$ cat src/rtl/tlu_pkg.sv
// tlu_pkg: shared types and constants for the TLU trigger/busy/clock receiver.
// Latency: n/a (declarations only).
// Backpressure: n/a.
package tlu_pkg;

   localparam int         ID_BITS_DEF = 15;     // trigger ID width used by the TLU
   localparam logic [7:0] MIN_HALF    = 8'd4;   // shortest TLU_CLOCK half period in SYS_CLK cycles

   typedef enum logic [2:0] {
      ST_IDLE   = 3'd0,
      ST_SETTLE = 3'd1,
      ST_CLK_HI = 3'd2,
      ST_CLK_LO = 3'd3,
      ST_OUTPUT = 3'd4,
      ST_REARM  = 3'd5
   } state_t;

   // Half periods below MIN_HALF leave too little room for the 2-FF input
   // synchroniser to see the returned bit before it is sampled.
   function automatic logic [7:0] clamp_half(input logic [7:0] conf);
      return (conf < MIN_HALF) ? MIN_HALF : conf;
   endfunction

endpackage

$ cat src/rtl/tlu_rx_sync.sv
// tlu_rx_sync: 2-FF synchroniser for an asynchronous TLU cable input, with optional polarity swap.
// Latency: 2 clk cycles from pin to dout.
// Backpressure: none.
// Ports: clk/rst (sync, active high), din (async pin), dout (synchronised, logical polarity).
module tlu_rx_sync #(
   parameter bit INV = 1'b0
) (
   input  logic clk,
   input  logic rst,
   input  logic din,
   output logic dout
);
   import tlu_pkg::*;

   logic meta;
   logic stable;

   // Inversion happens ahead of the first flop so everything downstream
   // works in logical polarity regardless of cable wiring.
   always_ff @(posedge clk) begin
      if (rst) begin
         meta   <= 1'b0;
         stable <= 1'b0;
      end else begin
         meta   <= din ^ INV;
         stable <= meta;
      end
   end

   assign dout = stable;

endmodule

$ cat src/rtl/tlu_rx.sv
// tlu_rx: DUT-side TLU endpoint; accepts a trigger, raises BUSY, clocks in the serial trigger ID.
// Latency: BUSY rises 4 cycles after the TRIGGER pin; ID_VALID rises H + (ID_BITS+1)*2H cycles after BUSY.
// Backpressure: ID_VALID/ID_DATA hold until ID_READY; BUSY stays high meanwhile so the TLU cannot retrigger.
// Ports: SYS_CLK/SYS_RST (sync, active high); ENABLE, CONF_CLK_HALF config; TLU_TRIGGER/TLU_RESET
//        cable inputs, TLU_CLOCK/TLU_BUSY cable outputs; TRIG_PULSE, TRIG_CNT status;
//        ID_DATA/ID_VALID/ID_READY/ID_MISMATCH received-ID valid/ready interface.
module tlu_rx
   import tlu_pkg::*;
#(
   parameter bit INV_IN  = 1'b0,
   parameter int ID_BITS = ID_BITS_DEF
) (
   input  logic               SYS_CLK,
   input  logic               SYS_RST,
   input  logic               ENABLE,
   input  logic [7:0]         CONF_CLK_HALF,
   input  logic               TLU_TRIGGER,
   input  logic               TLU_RESET,
   output logic               TLU_CLOCK,
   output logic               TLU_BUSY,
   output logic               TRIG_PULSE,
   output logic [ID_BITS-1:0] ID_DATA,
   output logic               ID_VALID,
   input  logic               ID_READY,
   output logic               ID_MISMATCH,
   output logic [31:0]        TRIG_CNT
);

   localparam int            KW     = $clog2(ID_BITS + 2);
   localparam logic [KW-1:0] K_LAST = KW'(ID_BITS);       // last pulse whose bit is sampled
   localparam logic [KW-1:0] K_END  = KW'(ID_BITS + 1);   // extra pulse flushes the TLU shifter

   logic trig_s, trig_d, trig_edge;
   logic rst_s, rst_d, rst_edge;

   state_t             state, state_n;
   logic [7:0]         cnt, cnt_n;
   logic [7:0]         half, half_n;
   logic [KW-1:0]      k, k_n;
   logic               armed, armed_n;
   logic               clk_q, clk_n;
   logic               busy_q, busy_n;
   logic               pulse_q, pulse_n;
   logic               valid_q, valid_n;
   logic [ID_BITS-1:0] data_q, data_n;
   logic [ID_BITS-1:0] exp_q, exp_n;
   logic [31:0]        trig_cnt_q, trig_cnt_n;
   logic               cnt_last;

   tlu_rx_sync #(.INV(INV_IN)) u_sync_trig (
      .clk  (SYS_CLK),
      .rst  (SYS_RST),
      .din  (TLU_TRIGGER),
      .dout (trig_s)
   );

   tlu_rx_sync #(.INV(INV_IN)) u_sync_rst (
      .clk  (SYS_CLK),
      .rst  (SYS_RST),
      .din  (TLU_RESET),
      .dout (rst_s)
   );

   assign cnt_last = (cnt == half - 8'd1);

   always_comb begin
      state_n    = state;
      cnt_n      = cnt;
      half_n     = half;
      k_n        = k;
      armed_n    = armed;
      clk_n      = clk_q;
      busy_n     = busy_q;
      pulse_n    = 1'b0;
      valid_n    = valid_q;
      data_n     = data_q;
      exp_n      = exp_q;
      trig_cnt_n = trig_cnt_q;

      case (state)
         ST_IDLE: begin
            if (trig_edge && ENABLE && armed) begin
               pulse_n    = 1'b1;
               trig_cnt_n = trig_cnt_q + 32'd1;
               busy_n     = 1'b1;
               k_n        = '0;
               cnt_n      = '0;
               half_n     = clamp_half(CONF_CLK_HALF);  // frozen for the whole transaction
               armed_n    = 1'b0;
               state_n    = ST_SETTLE;
            end
         end
         ST_SETTLE: begin
            if (cnt_last) begin
               cnt_n   = '0;
               clk_n   = 1'b1;
               state_n = ST_CLK_HI;
            end else begin
               cnt_n = cnt + 8'd1;
            end
         end
         ST_CLK_HI: begin
            if (cnt_last) begin
               cnt_n   = '0;
               clk_n   = 1'b0;
               k_n     = k + 1'b1;
               state_n = ST_CLK_LO;
            end else begin
               cnt_n = cnt + 8'd1;
            end
         end
         ST_CLK_LO: begin
            if (cnt_last) begin
               cnt_n = '0;
               // Sample as late as possible so the bit has crossed the synchroniser.
               if (k <= K_LAST) begin
                  data_n = {trig_s, data_q[ID_BITS-1:1]};
               end
               if (k == K_END) begin
                  valid_n = 1'b1;
                  state_n = ST_OUTPUT;
               end else begin
                  clk_n   = 1'b1;
                  state_n = ST_CLK_HI;
               end
            end else begin
               cnt_n = cnt + 8'd1;
            end
         end
         ST_OUTPUT: begin
            if (ID_READY) begin
               valid_n = 1'b0;
               busy_n  = 1'b0;
               exp_n   = data_q + 1'b1;   // resyncs to the received ID after a mismatch
               state_n = ST_REARM;
            end
         end
         ST_REARM: begin
            // A line stuck high must not count as a fresh trigger.
            if (!trig_s) begin
               armed_n = 1'b1;
               state_n = ST_IDLE;
            end
         end
         default: state_n = ST_IDLE;
      endcase

      // Counter clear takes priority over a coincident trigger accept.
      if (rst_edge) begin
         trig_cnt_n = '0;
         exp_n      = '0;
      end
   end

   always_ff @(posedge SYS_CLK) begin
      if (SYS_RST) begin
         trig_d     <= 1'b0;
         trig_edge  <= 1'b0;
         rst_d      <= 1'b0;
         rst_edge   <= 1'b0;
         state      <= ST_IDLE;
         cnt        <= '0;
         half       <= MIN_HALF;
         k          <= '0;
         armed      <= 1'b1;
         clk_q      <= 1'b0;
         busy_q     <= 1'b0;
         pulse_q    <= 1'b0;
         valid_q    <= 1'b0;
         data_q     <= '0;
         exp_q      <= '0;
         trig_cnt_q <= '0;
      end else begin
         trig_d     <= trig_s;
         trig_edge  <= trig_s & ~trig_d;
         rst_d      <= rst_s;
         rst_edge   <= rst_s & ~rst_d;
         state      <= state_n;
         cnt        <= cnt_n;
         half       <= half_n;
         k          <= k_n;
         armed      <= armed_n;
         clk_q      <= clk_n;
         busy_q     <= busy_n;
         pulse_q    <= pulse_n;
         valid_q    <= valid_n;
         data_q     <= data_n;
         exp_q      <= exp_n;
         trig_cnt_q <= trig_cnt_n;
      end
   end

   assign TLU_CLOCK   = clk_q ^ INV_IN;
   assign TLU_BUSY    = busy_q ^ INV_IN;
   assign TRIG_PULSE  = pulse_q;
   assign ID_DATA     = data_q;
   assign ID_VALID    = valid_q;
   assign ID_MISMATCH = valid_q && (data_q != exp_q);
   assign TRIG_CNT    = trig_cnt_q;

endmodule

$ cat config.mk
export PLATFORM = ihp-sg13g2
export DESIGN_NAME = tlu_rx
export DESIGN_NICKNAME = d
export VERILOG_FILES = /design/src/rtl/tlu_pkg.sv /design/src/rtl/tlu_rx_sync.sv /design/src/rtl/tlu_rx.sv
export SDC_FILE = /design/constraint.sdc
export NUM_CORES = 1
export LEC_CHECK = 0
export BUFFER_PORTS_ARGS = -buffer_cell sg13g2_buf_2
export CAP_MARGIN = 20
export CORE_UTILIZATION = 30
export DETAILED_ROUTE_END_ITERATION = 10
export HOLD_SLACK_MARGIN = 0.12
export SYNTH_ARGS = -nofsm -noshare
export SYNTH_HDL_FRONTEND = slang
export SYNTH_SLANG_ARGS = --single-unit
export TNS_END_PERCENT = 20
$ cat constraint.sdc
create_clock -name SYS_CLK -period 2.1 [get_ports SYS_CLK]
set_input_delay 0.105 -clock SYS_CLK [delete_from_list [all_inputs] [get_ports SYS_CLK]]
set_output_delay 0.105 -clock SYS_CLK [all_outputs]
set_load 0.02 [all_outputs]
$ cat ihp-sg13g2_excerpts/config.mk
# Excerpt of ihp-sg13g2/config.mk
# A value set with ?= is a default, which the design's own settings replace.
export DONT_USE_CELLS += \
sg13g2_lgcp_1 \
sg13g2_sighold \
sg13g2_slgcp_1 \
sg13g2_dfrbp_2
export IO_PLACER_V ?= Metal2
export IO_PLACER_H ?= Metal3
export CORE_MARGIN ?= 17.5
export PLACE_DENSITY ?= 0.65
export MIN_ROUTING_LAYER    ?= Metal2
export MAX_ROUTING_LAYER    ?= Metal5
$ cat ihp-sg13g2_excerpts/tech.lef
# Excerpt of ihp-sg13g2/lef/sg13g2_tech.lef
LAYER Metal1
  TYPE ROUTING ;
  DIRECTION HORIZONTAL ;
  PITCH 0.42 ;
  WIDTH 0.16 ;
END Metal1
LAYER Metal2
  TYPE ROUTING ;
  DIRECTION VERTICAL ;
  PITCH 0.48 ;
  WIDTH 0.20 ;
END Metal2
LAYER Metal3
  TYPE ROUTING ;
  DIRECTION HORIZONTAL ;
  PITCH 0.42 ;
  WIDTH 0.20 ;
END Metal3
LAYER Metal4
  TYPE ROUTING ;
  DIRECTION VERTICAL ;
  PITCH 0.48 ;
  WIDTH 0.20 ;
END Metal4
LAYER Metal5
  TYPE ROUTING ;
  DIRECTION HORIZONTAL ;
  PITCH 0.42 ;
  WIDTH 0.20 ;
END Metal5
# Excerpt of ihp-sg13g2/lef/sg13g2_stdcell.lef
SITE CoreSite
  CLASS CORE ;
  SIZE 0.48 BY 3.78 ;
END CoreSite
$ cat ihp-sg13g2_excerpts/setRC.tcl
# Excerpt of ihp-sg13g2/setRC.tcl
# kohm/um and pF/um, for estimates until the routed wires are extracted.
set_layer_rc -layer Metal2 -resistance 2.53519E-03 -capacitance 1.69121E-04
set_layer_rc -layer Metal3 -resistance 1.54329E-03 -capacitance 1.82832E-04
set_layer_rc -layer Metal4 -resistance 6.31424E-04 -capacitance 1.66454E-04
set_layer_rc -layer Metal5 -resistance 6.84051E-04 -capacitance 8.57431E-05
set_wire_rc -signal -resistance 2.07259E-03 -capacitance 1.73072E-04
set_wire_rc -clock -resistance 2.48603E-03 -capacitance 1.44812E-04
$ cat ihp-sg13g2_excerpts/cells.lib
/* An excerpt, not the whole library; the values are those that the flow read. It holds, for a
   selection of cell families, the type with the most instances after synthesis of the first run. It
   also covers part of the worst setup path after layout of the first run. Some of that path's arcs
   have their delay table, in full. The other tables are samples, cut to their first index points.
   Other cells, attributes and tables are omitted. */
/* ihp-sg13g2/lib/sg13g2_stdcell_typ_1p20V_25C.lib */
library (sg13g2_stdcell_typ_1p20V_25C) {
  delay_model : table_lookup;
  capacitive_load_unit (1,pf);
  leakage_power_unit : "1pW";
  time_unit : "1ns";
  voltage_unit : "1V";
  input_threshold_pct_fall : 50;
  input_threshold_pct_rise : 50;
  nom_temperature : 25;
  nom_voltage : 1.2;
  output_threshold_pct_fall : 50;
  output_threshold_pct_rise : 50;
  slew_lower_threshold_pct_fall : 20;
  slew_lower_threshold_pct_rise : 20;
  slew_upper_threshold_pct_fall : 80;
  slew_upper_threshold_pct_rise : 80;
  operating_conditions (sg13g2_stdcell_typ_1p20V_25C) {
    process : 1;
    temperature : 25;
    voltage : 1.2;
  }
  power_lut_template (POWER_7x7ds1) {
    variable_1 : input_transition_time;
    variable_2 : total_output_net_capacitance;
  }
  lu_table_template (TIMING_DELAY_7x7ds1) {
    variable_1 : input_net_transition;
    variable_2 : total_output_net_capacitance;
  }
  power_lut_template (passive_POWER_7x1ds1) {
    variable_1 : input_transition_time;
  }
  cell (sg13g2_buf_1) {
    area : 7.2576;
    cell_leakage_power : 110.317;
    pin (X) {
      direction : "output";
      function : "A";
    }
    pin (A) {
      direction : "input";
      capacitance : 0.00226339;
      rise_capacitance : 0.00229273;
      fall_capacitance : 0.00223405;
    }
  }
  cell (sg13g2_dfrbpq_1) {
    area : 48.9888;
    cell_leakage_power : 510.516;
    pin (Q) {
      direction : "output";
      function : "IQ";
    }
    pin (CLK) {
      direction : "input";
      capacitance : 0.00276968;
      rise_capacitance : 0.00296935;
      fall_capacitance : 0.00253673;
      internal_power () {
        rise_power (passive_POWER_7x1ds1) {
          index_1 ("0.0186, 0.0966");
          values ( \
            "0.0110468, 0.0106605" \
          );
        }
      }
    }
    pin (D) {
      direction : "input";
      capacitance : 0.00141962;
      rise_capacitance : 0.00140953;
      fall_capacitance : 0.00142972;
    }
    pin (RESET_B) {
      direction : "input";
      capacitance : 0.00508666;
      rise_capacitance : 0.00509659;
      fall_capacitance : 0.00507838;
    }
    ff (IQ,IQN) {
      clear : "RESET_B'";
      clocked_on : "CLK";
      next_state : "D";
    }
  }
  cell (sg13g2_nand2_1) {
    area : 7.2576;
    cell_leakage_power : 81.2456;
    pin (Y) {
      direction : "output";
      function : "!(A*B)";
    }
    pin (A) {
      direction : "input";
      capacitance : 0.00288593;
      rise_capacitance : 0.00292764;
      fall_capacitance : 0.00284422;
    }
    pin (B) {
      direction : "input";
      capacitance : 0.00297812;
      rise_capacitance : 0.00309603;
      fall_capacitance : 0.0028602;
    }
  }
  cell (sg13g2_nor2_1) {
    area : 7.2576;
    cell_leakage_power : 82.9235;
    pin (Y) {
      direction : "output";
      function : "!(A+B)";
    }
    pin (A) {
      direction : "input";
      capacitance : 0.00304068;
      rise_capacitance : 0.00301218;
      fall_capacitance : 0.00306918;
    }
    pin (B) {
      direction : "input";
      capacitance : 0.00291906;
      rise_capacitance : 0.00299277;
      fall_capacitance : 0.00284534;
    }
  }
  cell (sg13g2_nor4_2) {
    area : 21.7728;
    pin (Y) {
      direction : "output";
      function : "!(A+B+C+D)";
      timing () {
        related_pin : "C";
        timing_sense : negative_unate;
        timing_type : combinational;
        cell_rise (TIMING_DELAY_7x7ds1) {
          index_1 ("0.0186, 0.0966, 0.174, 0.3294, 0.6408, 1.263, 2.5074");
          index_2 ("0.001, 0.0468, 0.078, 0.1296, 0.216, 0.36, 0.6");
          values ( \
            "0.0914896, 0.366506, 0.550948, 0.855455, 1.36546, 2.2153, 3.6316", \
            "0.115165, 0.392629, 0.577629, 0.883228, 1.39341, 2.24354, 3.6603", \
            "0.13108, 0.416917, 0.602156, 0.908036, 1.41844, 2.26848, 3.6865", \
            "0.153907, 0.466131, 0.653109, 0.959166, 1.47017, 2.32141, 3.73868", \
            "0.184139, 0.555214, 0.753106, 1.06475, 1.57717, 2.42881, 3.84633", \
            "0.230443, 0.693614, 0.92144, 1.25852, 1.78741, 2.64101, 4.05772", \
            "0.308915, 0.898428, 1.17894, 1.57503, 2.16212, 3.05847, 4.48963" \
          );
        }
      }
    }
    pin (A) {
      direction : "input";
      capacitance : 0.00575888;
      rise_capacitance : 0.00569235;
      fall_capacitance : 0.0058254;
    }
    pin (B) {
      direction : "input";
      capacitance : 0.00571716;
      rise_capacitance : 0.00569981;
      fall_capacitance : 0.0057345;
    }
    pin (C) {
      direction : "input";
      capacitance : 0.00567206;
      rise_capacitance : 0.00570015;
      fall_capacitance : 0.00564397;
    }
    pin (D) {
      direction : "input";
      capacitance : 0.00553397;
      rise_capacitance : 0.00571868;
      fall_capacitance : 0.00534926;
    }
  }
  cell (sg13g2_or4_1) {
    area : 14.5152;
    pin (X) {
      direction : "output";
      function : "(A+B+C+D)";
      timing () {
        related_pin : "A";
        timing_sense : positive_unate;
        timing_type : combinational;
        cell_fall (TIMING_DELAY_7x7ds1) {
          index_1 ("0.0186, 0.0966, 0.174, 0.3294, 0.6408, 1.263, 2.5074");
          index_2 ("0.001, 0.0234, 0.039, 0.0648, 0.108, 0.18, 0.3");
          values ( \
            "0.186325, 0.273292, 0.314355, 0.376627, 0.47518, 0.635858, 0.90263", \
            "0.21251, 0.299456, 0.341238, 0.403, 0.501472, 0.662333, 0.928837", \
            "0.231399, 0.318971, 0.360401, 0.422785, 0.520952, 0.681753, 0.948369", \
            "0.259576, 0.349301, 0.391453, 0.454151, 0.552887, 0.713769, 0.980452", \
            "0.297874, 0.392412, 0.436033, 0.500334, 0.599201, 0.760749, 1.0277", \
            "0.342544, 0.448359, 0.494647, 0.560988, 0.661532, 0.823234, 1.09098", \
            "0.390952, 0.517973, 0.570618, 0.642783, 0.748923, 0.912335, 1.18113" \
          );
        }
      }
    }
    pin (A) {
      direction : "input";
      capacitance : 0.00258785;
      rise_capacitance : 0.00260102;
      fall_capacitance : 0.00257468;
    }
    pin (B) {
      direction : "input";
      capacitance : 0.00249715;
      rise_capacitance : 0.00253225;
      fall_capacitance : 0.00246206;
    }
    pin (C) {
      direction : "input";
      capacitance : 0.00246439;
      rise_capacitance : 0.00251537;
      fall_capacitance : 0.00241342;
    }
    pin (D) {
      direction : "input";
      capacitance : 0.00238229;
      rise_capacitance : 0.00248657;
      fall_capacitance : 0.00227801;
    }
  }
  cell (sg13g2_xnor2_1) {
    area : 14.5152;
    cell_leakage_power : 194.767;
    pin (Y) {
      direction : "output";
      function : "!(A^B)";
      internal_power () {
        related_pin : "B";
        rise_power (POWER_7x7ds1) {
          index_1 ("0.0186, 0.0966");
          index_2 ("0.001, 0.0234, 0.039");
          values ( \
            "0.00795466, 0.0079216, 0.00774113", \
            "0.00761747, 0.00777512, 0.00773681" \
          );
        }
      }
    }
    pin (A) {
      direction : "input";
      capacitance : 0.00562179;
      rise_capacitance : 0.00565498;
      fall_capacitance : 0.0055886;
    }
    pin (B) {
      direction : "input";
      capacitance : 0.00508831;
      rise_capacitance : 0.00510961;
      fall_capacitance : 0.00506701;
    }
  }
}
## The excerpt's cells in the synthesized netlist of the first run

Cells by type:

| cell | number | area of all instances (sq um) |
|---|---|---|
| dfrbpq_1 | 99 | 4,849.9 |
| nor2_1 | 82 | 595.1 |
| xnor2_1 | 52 | 754.8 |
| nand2_1 | 43 | 312.1 |
| buf_1 | 30 | 217.7 |
| or4_1 | 7 | 101.6 |
| nor4_2 | 4 | 87.1 |
| types not in the excerpt (25) | 257 | 2,707.0 |
| total | 574 | 9,625.3 |

## Worst setup path after layout of the first run, arc by arc

With extracted wires. A load is pins plus wire; the timer also models wire resistance, so a delay can differ from the table's value at that load.

- Kind: register to register
- Clock arrival at the launching flip-flop: 0.2943 ns

Arc by arc:

| cell | timing arc | edges | input wire delay (ns) | input transition (ns) | fanout | load capacitance (pF) | cell delay (ns) |
|---|---|---|---|---|---|---|---|
| dfrbpq_1 | CLK to Q | rise to fall | 0.0000 | 0.0294 | 8 | 0.0385 | 0.2475 |
| or4_1 | B to X | fall to fall | 0.0007 | 0.1230 | 2 | 0.0107 | 0.2524 |
| nor4_1 | C to Y | fall to rise | 0.0001 | 0.0657 | 1 | 0.0050 | 0.1602 |
| a221oi_1 | C1 to Y | rise to fall | 0.0001 | 0.1481 | 3 | 0.0143 | 0.1112 |
| or4_1 | A to X | fall to fall | 0.0001 | 0.1263 | 2 | 0.0141 | 0.2707 |
| nor4_2 | C to Y | fall to rise | 0.0002 | 0.0779 | 5 | 0.0271 | 0.2668 |
| buf_2 | A to X | rise to rise | 0.0006 | 0.2772 | 8 | 0.0514 | 0.2227 |
| mux2_1 | S to X | rise to fall | 0.0002 | 0.1135 | 1 | 0.0042 | 0.1860 |

- Arrival time: 2.0138 ns
- Required time: 2.2821 ns
- Setup slack: 0.2683 ns

==> flow_summary.toml, run 1 <==
[status]
status = "finished, violations left"
violations = "max-fanout violations"

[yosys]
ys_types = 32
ys_ff_latch = 99
synth_ff_type = "dfrbpq_1"
yosys.area.top_type = "dfrbpq_1"
synth.area.top_cells = "dfrbpq_1 (50%), xnor2_1 (7.8%), nor2_1 (6.2%)"
ys_warn_count = 1
post-synth-top-area-fraction_pct = 50.4
synthCells = 574
syn_avg_cell_area_sq_um = 16.8
synth_most_common_cell = "dfrbpq_1"
yosysSeqAreaShare_pct = 50.4
syn_area_sq_um = 9630
synthTopCellsByCount = "dfrbpq_1 (99), nor2_1 (82), xnor2_1 (52)"

[clock_tree]
cts-root-buf = "buf_8"
clk_latency_ps = 300
path_clk_slew_ps = 30
cts_resized = 0
clock_path_buffers = 2
htreeDepth = 4
cts_tree = "done"
cts_buffers = 17
clock_sinks = 99

[floorplanning]
row_count = 47
pin_count = 66
coreArea_sq_um = 31700
die_x_microns = 214
start_util_pct = 30.3
taps = 0
dieHeight_microns = 214
die_area_sq_um = 45800

[layout]
stdcell_count = 770
register_area_sq_um = 4850
design_area_sq_um = 11800
fillers = 2044
drive_gt1_share_pct = 11.6
nets = 773
multi_input_area_sq_um = 4270
syn_to_final_growth_pct = 22.8
antenna_cells = 0

[placed_design]
io_buffers = 65
place_area_sq_um = 10800
gp_congestion = 0.486
dp_hpwl_mm = 13.3
pre_cts_slack_ps = 285
dp_cells = 729

[global_route]
grt_max_degree = 17
busiest_layer = "Metal2"
overflow = 0
track_usage_pct = 5.26
antenna_found_initial = 0
use_metal2_pct = 13.4
use_metal3_pct = 8.19
grt_pass1_wl_mm = 27.6
grt_pass1_vias = 4330
grtUsagemetal4_pct = 0

[timing]
setup_ws_ps = 268
finalCriticalPeriod_ps = 1830
whs_ps = 145
slew_headroom_pct = 84.0
worst_pin_slew_ps = 401
drv_fanout = 1
finalCritPeriodShare_pct = 87.2
drv_slew = 0
skew_ps = 6.78
setup_violations = 0
hold_viol = 0
rsz0062_at_grt = "false"
max_freq_mhz = 546
tns_ps = 0

[worst_setup_path]
worstPathArrival_ps = 2010
reg2reg_to = "ID_DATA[7]"
worstPathRequired_ps = 2280
rrSetupSlack_ps = 270
startpoint = "half[0]"
regToRegStartpoint = "half[0]"
r2r_cells = 7
crit_end = "ID_DATA[7]"
worstPathMaxFanout = 8
path_class = "reg -> reg"
start_kind = "register"
end_kind = "register"

[job]
max_cap_violations = 0

[route]
ant_nets = 0
post-route-drc-count = 0
vias_per_cell = 5.32
routed_wl_mm = 17.1
first_iter_violations = 148
firstDrtPassIters = 4
avgRoutedWirePerCell_microns = 22.2
dr_total_vias = 4094

[hold_path]
worstHoldPathType = "in -> reg"
whs_path_depth = 4

[pwr]
vdd_drop_max_uv = 6180
power_density_nw_per_um2 = 372
p_leak_uw = 1.29
[metrics by stage]
stage	total power, uW	util (%)
after floorplan	2630	-
after global placement	2660	34.1
after detailed placement	2660	34.1
after CTS	4450	37.3
after global routing	4540	37.3
final	4400	37.3
[critical path, stage by stage, from the launching register on]
cell      delay, ps
dfrbpq_1        250
or4_1           250
nor4_1          160
a221oi_1        110
or4_1           270
nor4_2          270
buf_2           220
mux2_1          190
[power breakdown]
group / internal (uW) / switching (uW)
clock network: 1160 / 586
logic: 31.1 / 58.6
registers: 2560 / 3.35
[layer usage]
| layer | up-vias | routed length, microns |
|---|---|---|
| Metal5 | - | 0 |
| Metal1 | 2283 | - |
| Metal2 | 1766 | 9440 |
| Metal3 | 45 | 7310 |
| Metal4 | 0 | 372 |
[repair_timing]
| item | 4_1_cts | 5_1_grt |
|---|---|---|
| setup buffers | 0 | 0 |
| hold buffers | 11 | 0 |
| endpoints found under the hold margin | 11 | 0 |
| endpoints found under the setup margin | 0 | 0 |
[registers in the layout, summed over array words and instances, names as in the netlist, 3 cells and up]
name      flops
state         3
TRIG_CNT     32
exp_q        15
ID_DATA      15
k             5
cnt           8
half          8
[layout by cell type, fill, tap and decap left out]
| cell | instances |
|---|---|
| mux2_1 | 20 |
| or4_1 | 7 |
| or2_1 | 3 |
| nand2_1 | 43 |
| buf_8 | 1 |
| nand2b_1 | 7 |
| o21ai_1 | 20 |
| nor2b_1 | 22 |
| a22oi_1 | 3 |
| nand3b_1 | 4 |
| nor4_1 | 11 |
| buf_16 | 16 |
| nand3_1 | 22 |
| inv_1 | 43 |
| and3_1 | 4 |
| mux2_2 | 1 |
| dlygate4sd3_1 | 11 |
| xnor2_1 | 52 |
| and2_1 | 9 |
| a21o_1 | 3 |
| tiehi | 99 |
| a221oi_1 | 6 |
| or3_1 | 2 |
| nand4_1 | 13 |
| xor2_1 | 20 |
| a21oi_1 | 21 |
| nor3_1 | 24 |
| buf_2 | 67 |
| buf_1 | 28 |
| nor2_1 | 82 |
| dfrbpq_1 | 99 |
| nor4_2 | 4 |
| and4_1 | 3 |
[cells by family after synthesis]
family | share of synthesized area (%)
simple gates | 24.1
flops | 50.4
xor+xnor | 10.9
buf+inv | 5.13
compound gates | 5.50
mux | 3.98
other cells | 0.0754
[worst min path at each step]
| stage | end | slack (ps) | startpoint |
|---|---|---|---|
| 2_1_floorplan | u_sync_rst.meta | 200 | TLU_RESET |
| 5_1_grt | state[0] | 140 | ID_READY |
| 3_5_place_dp | rst_edge | 220 | rst_d |
| 3_3_place_gp | rst_edge | 220 | rst_d |
| 6_report | state[0] | 150 | ID_READY |
| 4_1_cts | state[0] | 130 | ID_READY |
[area by class of cell]
cell class | instances | share of cell area [%]
Clock buffer | 17 | 6.34
Clock inverter | 13 | 0.599
Inverter | 30 | 1.38
Multi-Input combinational cell | 406 | 36.2
Sequential cell | 99 | 41.0
Tie cell | 99 | 6.08
Timing Repair Buffer | 106 | 8.38
(Power assumes the default switching activity.)
==> run 2: changes to the inputs <==
CORE_MARGIN = 17   (was default)
==> flow_summary.toml, run 2 (same netlist as run 1, synthesis figures left out) <==
[worst_setup_path]
critPathSlowestCell = "dfrbpq_1"
worstPathRequired_ps = 2280
critPathTopFamily = "simple AND/OR/NAND/NOR gates"
path_class = "reg -> reg"
cp_num_buf_inv = 1
worstPathMaxFanout = 8
regToRegStartpoint = "half[0]"
cp_common_cell = "or4_1"
startpoint = "half[0]"
start_kind = "register"
slowest_delay_ps = 250
end_kind = "register"
worstPathArrival_ps = 1980
crit_path_cell_trace = "or4_1, or3_1, mux2_2, or4_1, nor4_2, buf_1, mux2_1"

[global_route]
grt_pass1_wl_mm = 27.1
grt_max_degree = 17
overflow = 0
antenna_found_initial = 0
track_usage_pct = 5.17
grt_pass1_vias = 4235

[timing]
drv_fanout = 1
hold_viol = 0
finalCriticalPeriod_ps = 1800
finalCritPeriodShare_pct = 85.9
setup_violations = 0
slew_headroom_pct = 84.5
skew_ps = 4.60
max_freq_mhz = 554
tns_ps = 0
worst_pin_slew_ps = 389
drv_slew = 0
rsz0062_at_grt = "false"

[placed_design]
dp_cells = 731
gp_congestion = 0.489
io_buffers = 65
dp_hpwl_mm = 13.0

[floorplanning]
coreArea_sq_um = 31000
taps = 0
die_x_microns = 213
pin_count = 66
dieHeight_microns = 213
row_count = 46
start_util_pct = 31.0
die_area_sq_um = 45400

[layout]
nets = 776
syn_to_final_growth_pct = 23.1
final_util_pct = 38.1
stdcell_count = 773
largest_reg_flops = 32
final_cell_mix = "dfrbpq_1 (99), tiehi (99), nor2_1 (82), buf_2 (65), xnor2_1 (52)"
antenna_cells = 0
drive_gt1_share_pct = 11.3

[route]
dr_total_vias = 4074
avgRoutedWirePerCell_microns = 21.5
firstDrtPassIters = 4
routed_wl_mm = 16.6
post-route-drc-count = 0
vias_per_cell = 5.27
ant_nets = 0
first_iter_violations = 144

[clock_tree]
clock_sinks = 99
htreeDepth = 4
cts_tree = "done"
holdBufCountCts = 12
cts-root-buf = "buf_8"
cts_resized = 0
cts_buffers = 17
cts_setup_buffers = 0
clock_path_buffers = 2
path_clk_slew_ps = 30
clk_latency_ps = 300

[pwr]
power_density_nw_per_um2 = 371
vdd_drop_max_uv = 6310
p_leak_uw = 1.25

[hold_path]
worstHoldPathType = "in -> reg"
holdCritStartpoint = "ENABLE"

[status]
violations = "max-fanout violations"
status = "finished, violations left"

[job]
max_cap_violations = 0
[run 2: changes by cell type in the layout (fill, tap and decap cells not counted), sizes merged]
| cell | change |
|---|---|
| buf | +2 |
| dlygate4sd3 | +1 |
[run 2: worst paths after layout]
path,to,slack (ps),cells past startpoint
worst min-delay path,state[0],220,4
worst max-delay path,ID_DATA[1],300,7
worst min register to register,rst_edge,230,1
worst max register to register,ID_DATA[1],300,7
[run 2: through the flow]
| step | cell area [sq um] | power [uW] | worst slack [ps] | hold WS (ps) |
|---|---|---|---|---|
| after floorplan | 10300 | 2630 | 351 | 195 |
| after global placement | 10800 | 2660 | 328 | 218 |
| after detailed placement | 10800 | 2660 | 287 | 224 |
| after CTS | 11800 | 4440 | 267 | 182 |
| after global routing | 11800 | 4520 | 151 | 200 |
| final | 11800 | 4390 | 297 | 216 |
[run 2: report_power, final]
part | internal [uW] | switching (uW) | total (uW)
registers | 2560 | 3.45 | 2560
logic | 31.9 | 58.1 | 90.1
clock network | 1160 | 582 | 1740
total | 3750 | 644 | 4390
[run 2: worst register-to-register path, delay by kind of cell (launching register included)]
family	cells	stage delay [ps]
mux	2	390
flops	1	250
simple gates	4	790
buf+inv	1	250
[run 2: final cells by class]
cell class	count	area, sq um
multi-input cells	406	4270
clock buffers	17	749
flip-flops and latches	99	4850
fillers	1969	19200
clock inverters	13	70.8
tie cells	99	719
repair buffers	109	1020
inverters	30	163
[run 2: layer usage]
layer | wire, microns | vias to the layer above | GRT usage [%]
Metal1 | - | 2282 | -
Metal2 | 9250 | 1763 | 12.8
Metal3 | 7240 | 29 | 8.31
Metal4 | 126 | 0 | 0
Metal5 | 0 | - | 0
==> run 3: changes to the inputs <==
CORE_ASPECT_RATIO = 0.5   (was default)
RECOVER_POWER = 50   (was default)
==> flow_summary.toml, run 3 (same netlist as run 1, synthesis figures left out) <==
[route]
metal3_length_mm = 6.37
metal2Wirelength_mm = 10.2
routed_wl_mm = 16.7
firstDrtPassIters = 4
dr_total_vias = 4131
dr_wl_metal4_microns = 171
vias_per_cell = 5.37
avgRoutedWirePerCell_microns = 21.7
first_iter_violations = 153
post-route-drc-count = 0
ant_nets = 0

[status]
status = "finished, violations left"
violations = "max-fanout violations"

[job]
max_cap_violations = 0

[worst_setup_path]
slowest_delay_ps = 240
cp_common_cell = "or4_1"
critPathSlowestCell = "dfrbpq_1"
worstPathArrival_ps = 1940
end_kind = "register"
start_kind = "register"
worstPathMaxFanout = 8
rrSetupSlack_ps = 340
path_class = "reg -> reg"
crit_path_cell_trace = "or4_1, or3_1, mux2_2, or4_1, nor4_2, buf_1, mux2_1"
worstPathRequired_ps = 2280

[floorplanning]
dieHeight_microns = 161
pin_count = 66
die_x_microns = 287
die_area_sq_um = 46200
coreArea_sq_um = 31600
row_count = 33
taps = 0
start_util_pct = 30.5

[layout]
largest_reg_flops = 32
fillers = 2004
multi_input_area_sq_um = 4270
final_cell_mix = "dfrbpq_1 (99), tiehi (99), nor2_1 (82), buf_1 (80), xnor2_1 (52)"
nets = 772
drive_gt1_share_pct = 4.55
register_area_sq_um = 4850
final_util_pct = 37.1
syn_to_final_growth_pct = 21.8
antenna_cells = 0

[timing]
max_freq_mhz = 567
setup_violations = 0
hold_viol = 0
tns_ps = 0
finalCriticalPeriod_ps = 1760
worst_pin_slew_ps = 365
drv_slew = 0
drv_fanout = 1
rsz0062_at_grt = "false"
slew_headroom_pct = 85.5
skew_ps = 9.43
finalCritPeriodShare_pct = 84.0

[placed_design]
dp_hpwl_mm = 12.9
gp_congestion = 0.440
io_buffers = 65

[clock_tree]
path_clk_slew_ps = 30
cts_setup_buffers = 0
cts_buffers = 17
cts_resized = 0
clk_latency_ps = 300
clock_path_buffers = 2
cts_tree = "done"
htreeDepth = 4
clock_sinks = 99
cts-root-buf = "buf_8"

[hold_path]
worstHoldPathType = "in -> reg"

[pwr]
power_density_nw_per_um2 = 375
p_leak_uw = 1.29
vdd_drop_max_uv = 6110

[global_route]
grt_max_degree = 17
grt_pass1_wl_mm = 27.1
track_usage_pct = 4.97
grt_pass1_vias = 4166
antenna_found_initial = 0
overflow = 0
run 3: changes by cell type in the layout (fill, tap and decap cells not counted):
| cell | change |
|---|---|
| buf_2 | -52 |
| buf_1 | +48 |
run 3: worst max-delay path: cells and delay by family, from the launching register on:
family                 cells  cell delay, ps
buffers and inverters      1             240
DFF                        1             240
muxes                      2             390
and+or+nand+nor            4             780
run 3: timing repair:
action | CTS | global route
endpoints found under the hold margin | 14 | 0
endpoints found under the setup margin | 0 | 0
hold buffers | 12 | 0
run 3: worst paths after layout:
path	depth (start not counted)	end	startpoint
worst min register to register	1	rst_edge	rst_d
worst max-delay path	7	ID_DATA[6]	half[0]
worst min-delay path	4	state[0]	ID_READY
worst max register to register	7	ID_DATA[6]	half[0]
run 3: cell type report:
cell class | count | share of cell area, %
sequential | 99 | 41.4
multi-input combinational | 406 | 36.5
timing repair buffer | 105 | 7.63
clock buffer | 17 | 6.39
tie | 99 | 6.13
inverter | 30 | 1.39
clock inverter | 13 | 0.604
run 3: through the flow:
step / setup slack (ps) / power [uW] / hold slack [ps] / instance area (sq um) / cells
3_5_place_dp: 327 / 2660 / 223 / 10800 / 727
2_1_floorplan: 351 / 2630 / 195 / 10300 / 672
6_report: 336 / 4390 / 147 / 11700 / 769
4_1_cts: 307 / 4430 / 135 / 11800 / 769
5_1_grt: 192 / 4520 / 148 / 11700 / 769
3_3_place_gp: 348 / 2660 / 219 / 10800 / 727
run 3: power breakdown:
| part | switching [uW] | internal, uW | total (uW) |
|---|---|---|---|
| sequential | 3.19 | 2560 | 2560 |
| clock | 583 | 1160 | 1740 |
| combinational | 57.6 | 30.8 | 88.5 |
| total | 644 | 3750 | 4390 |
run 3: metal layers:
layer / share of wire (%) / track usage, % / up-vias
Metal1: - / - / 2274
Metal2: 61 / 13.5 / 1808
Metal3: 38 / 7.03 / 49
Metal4: 1.0 / 0 / 0
Metal5: 0 / 0 / -
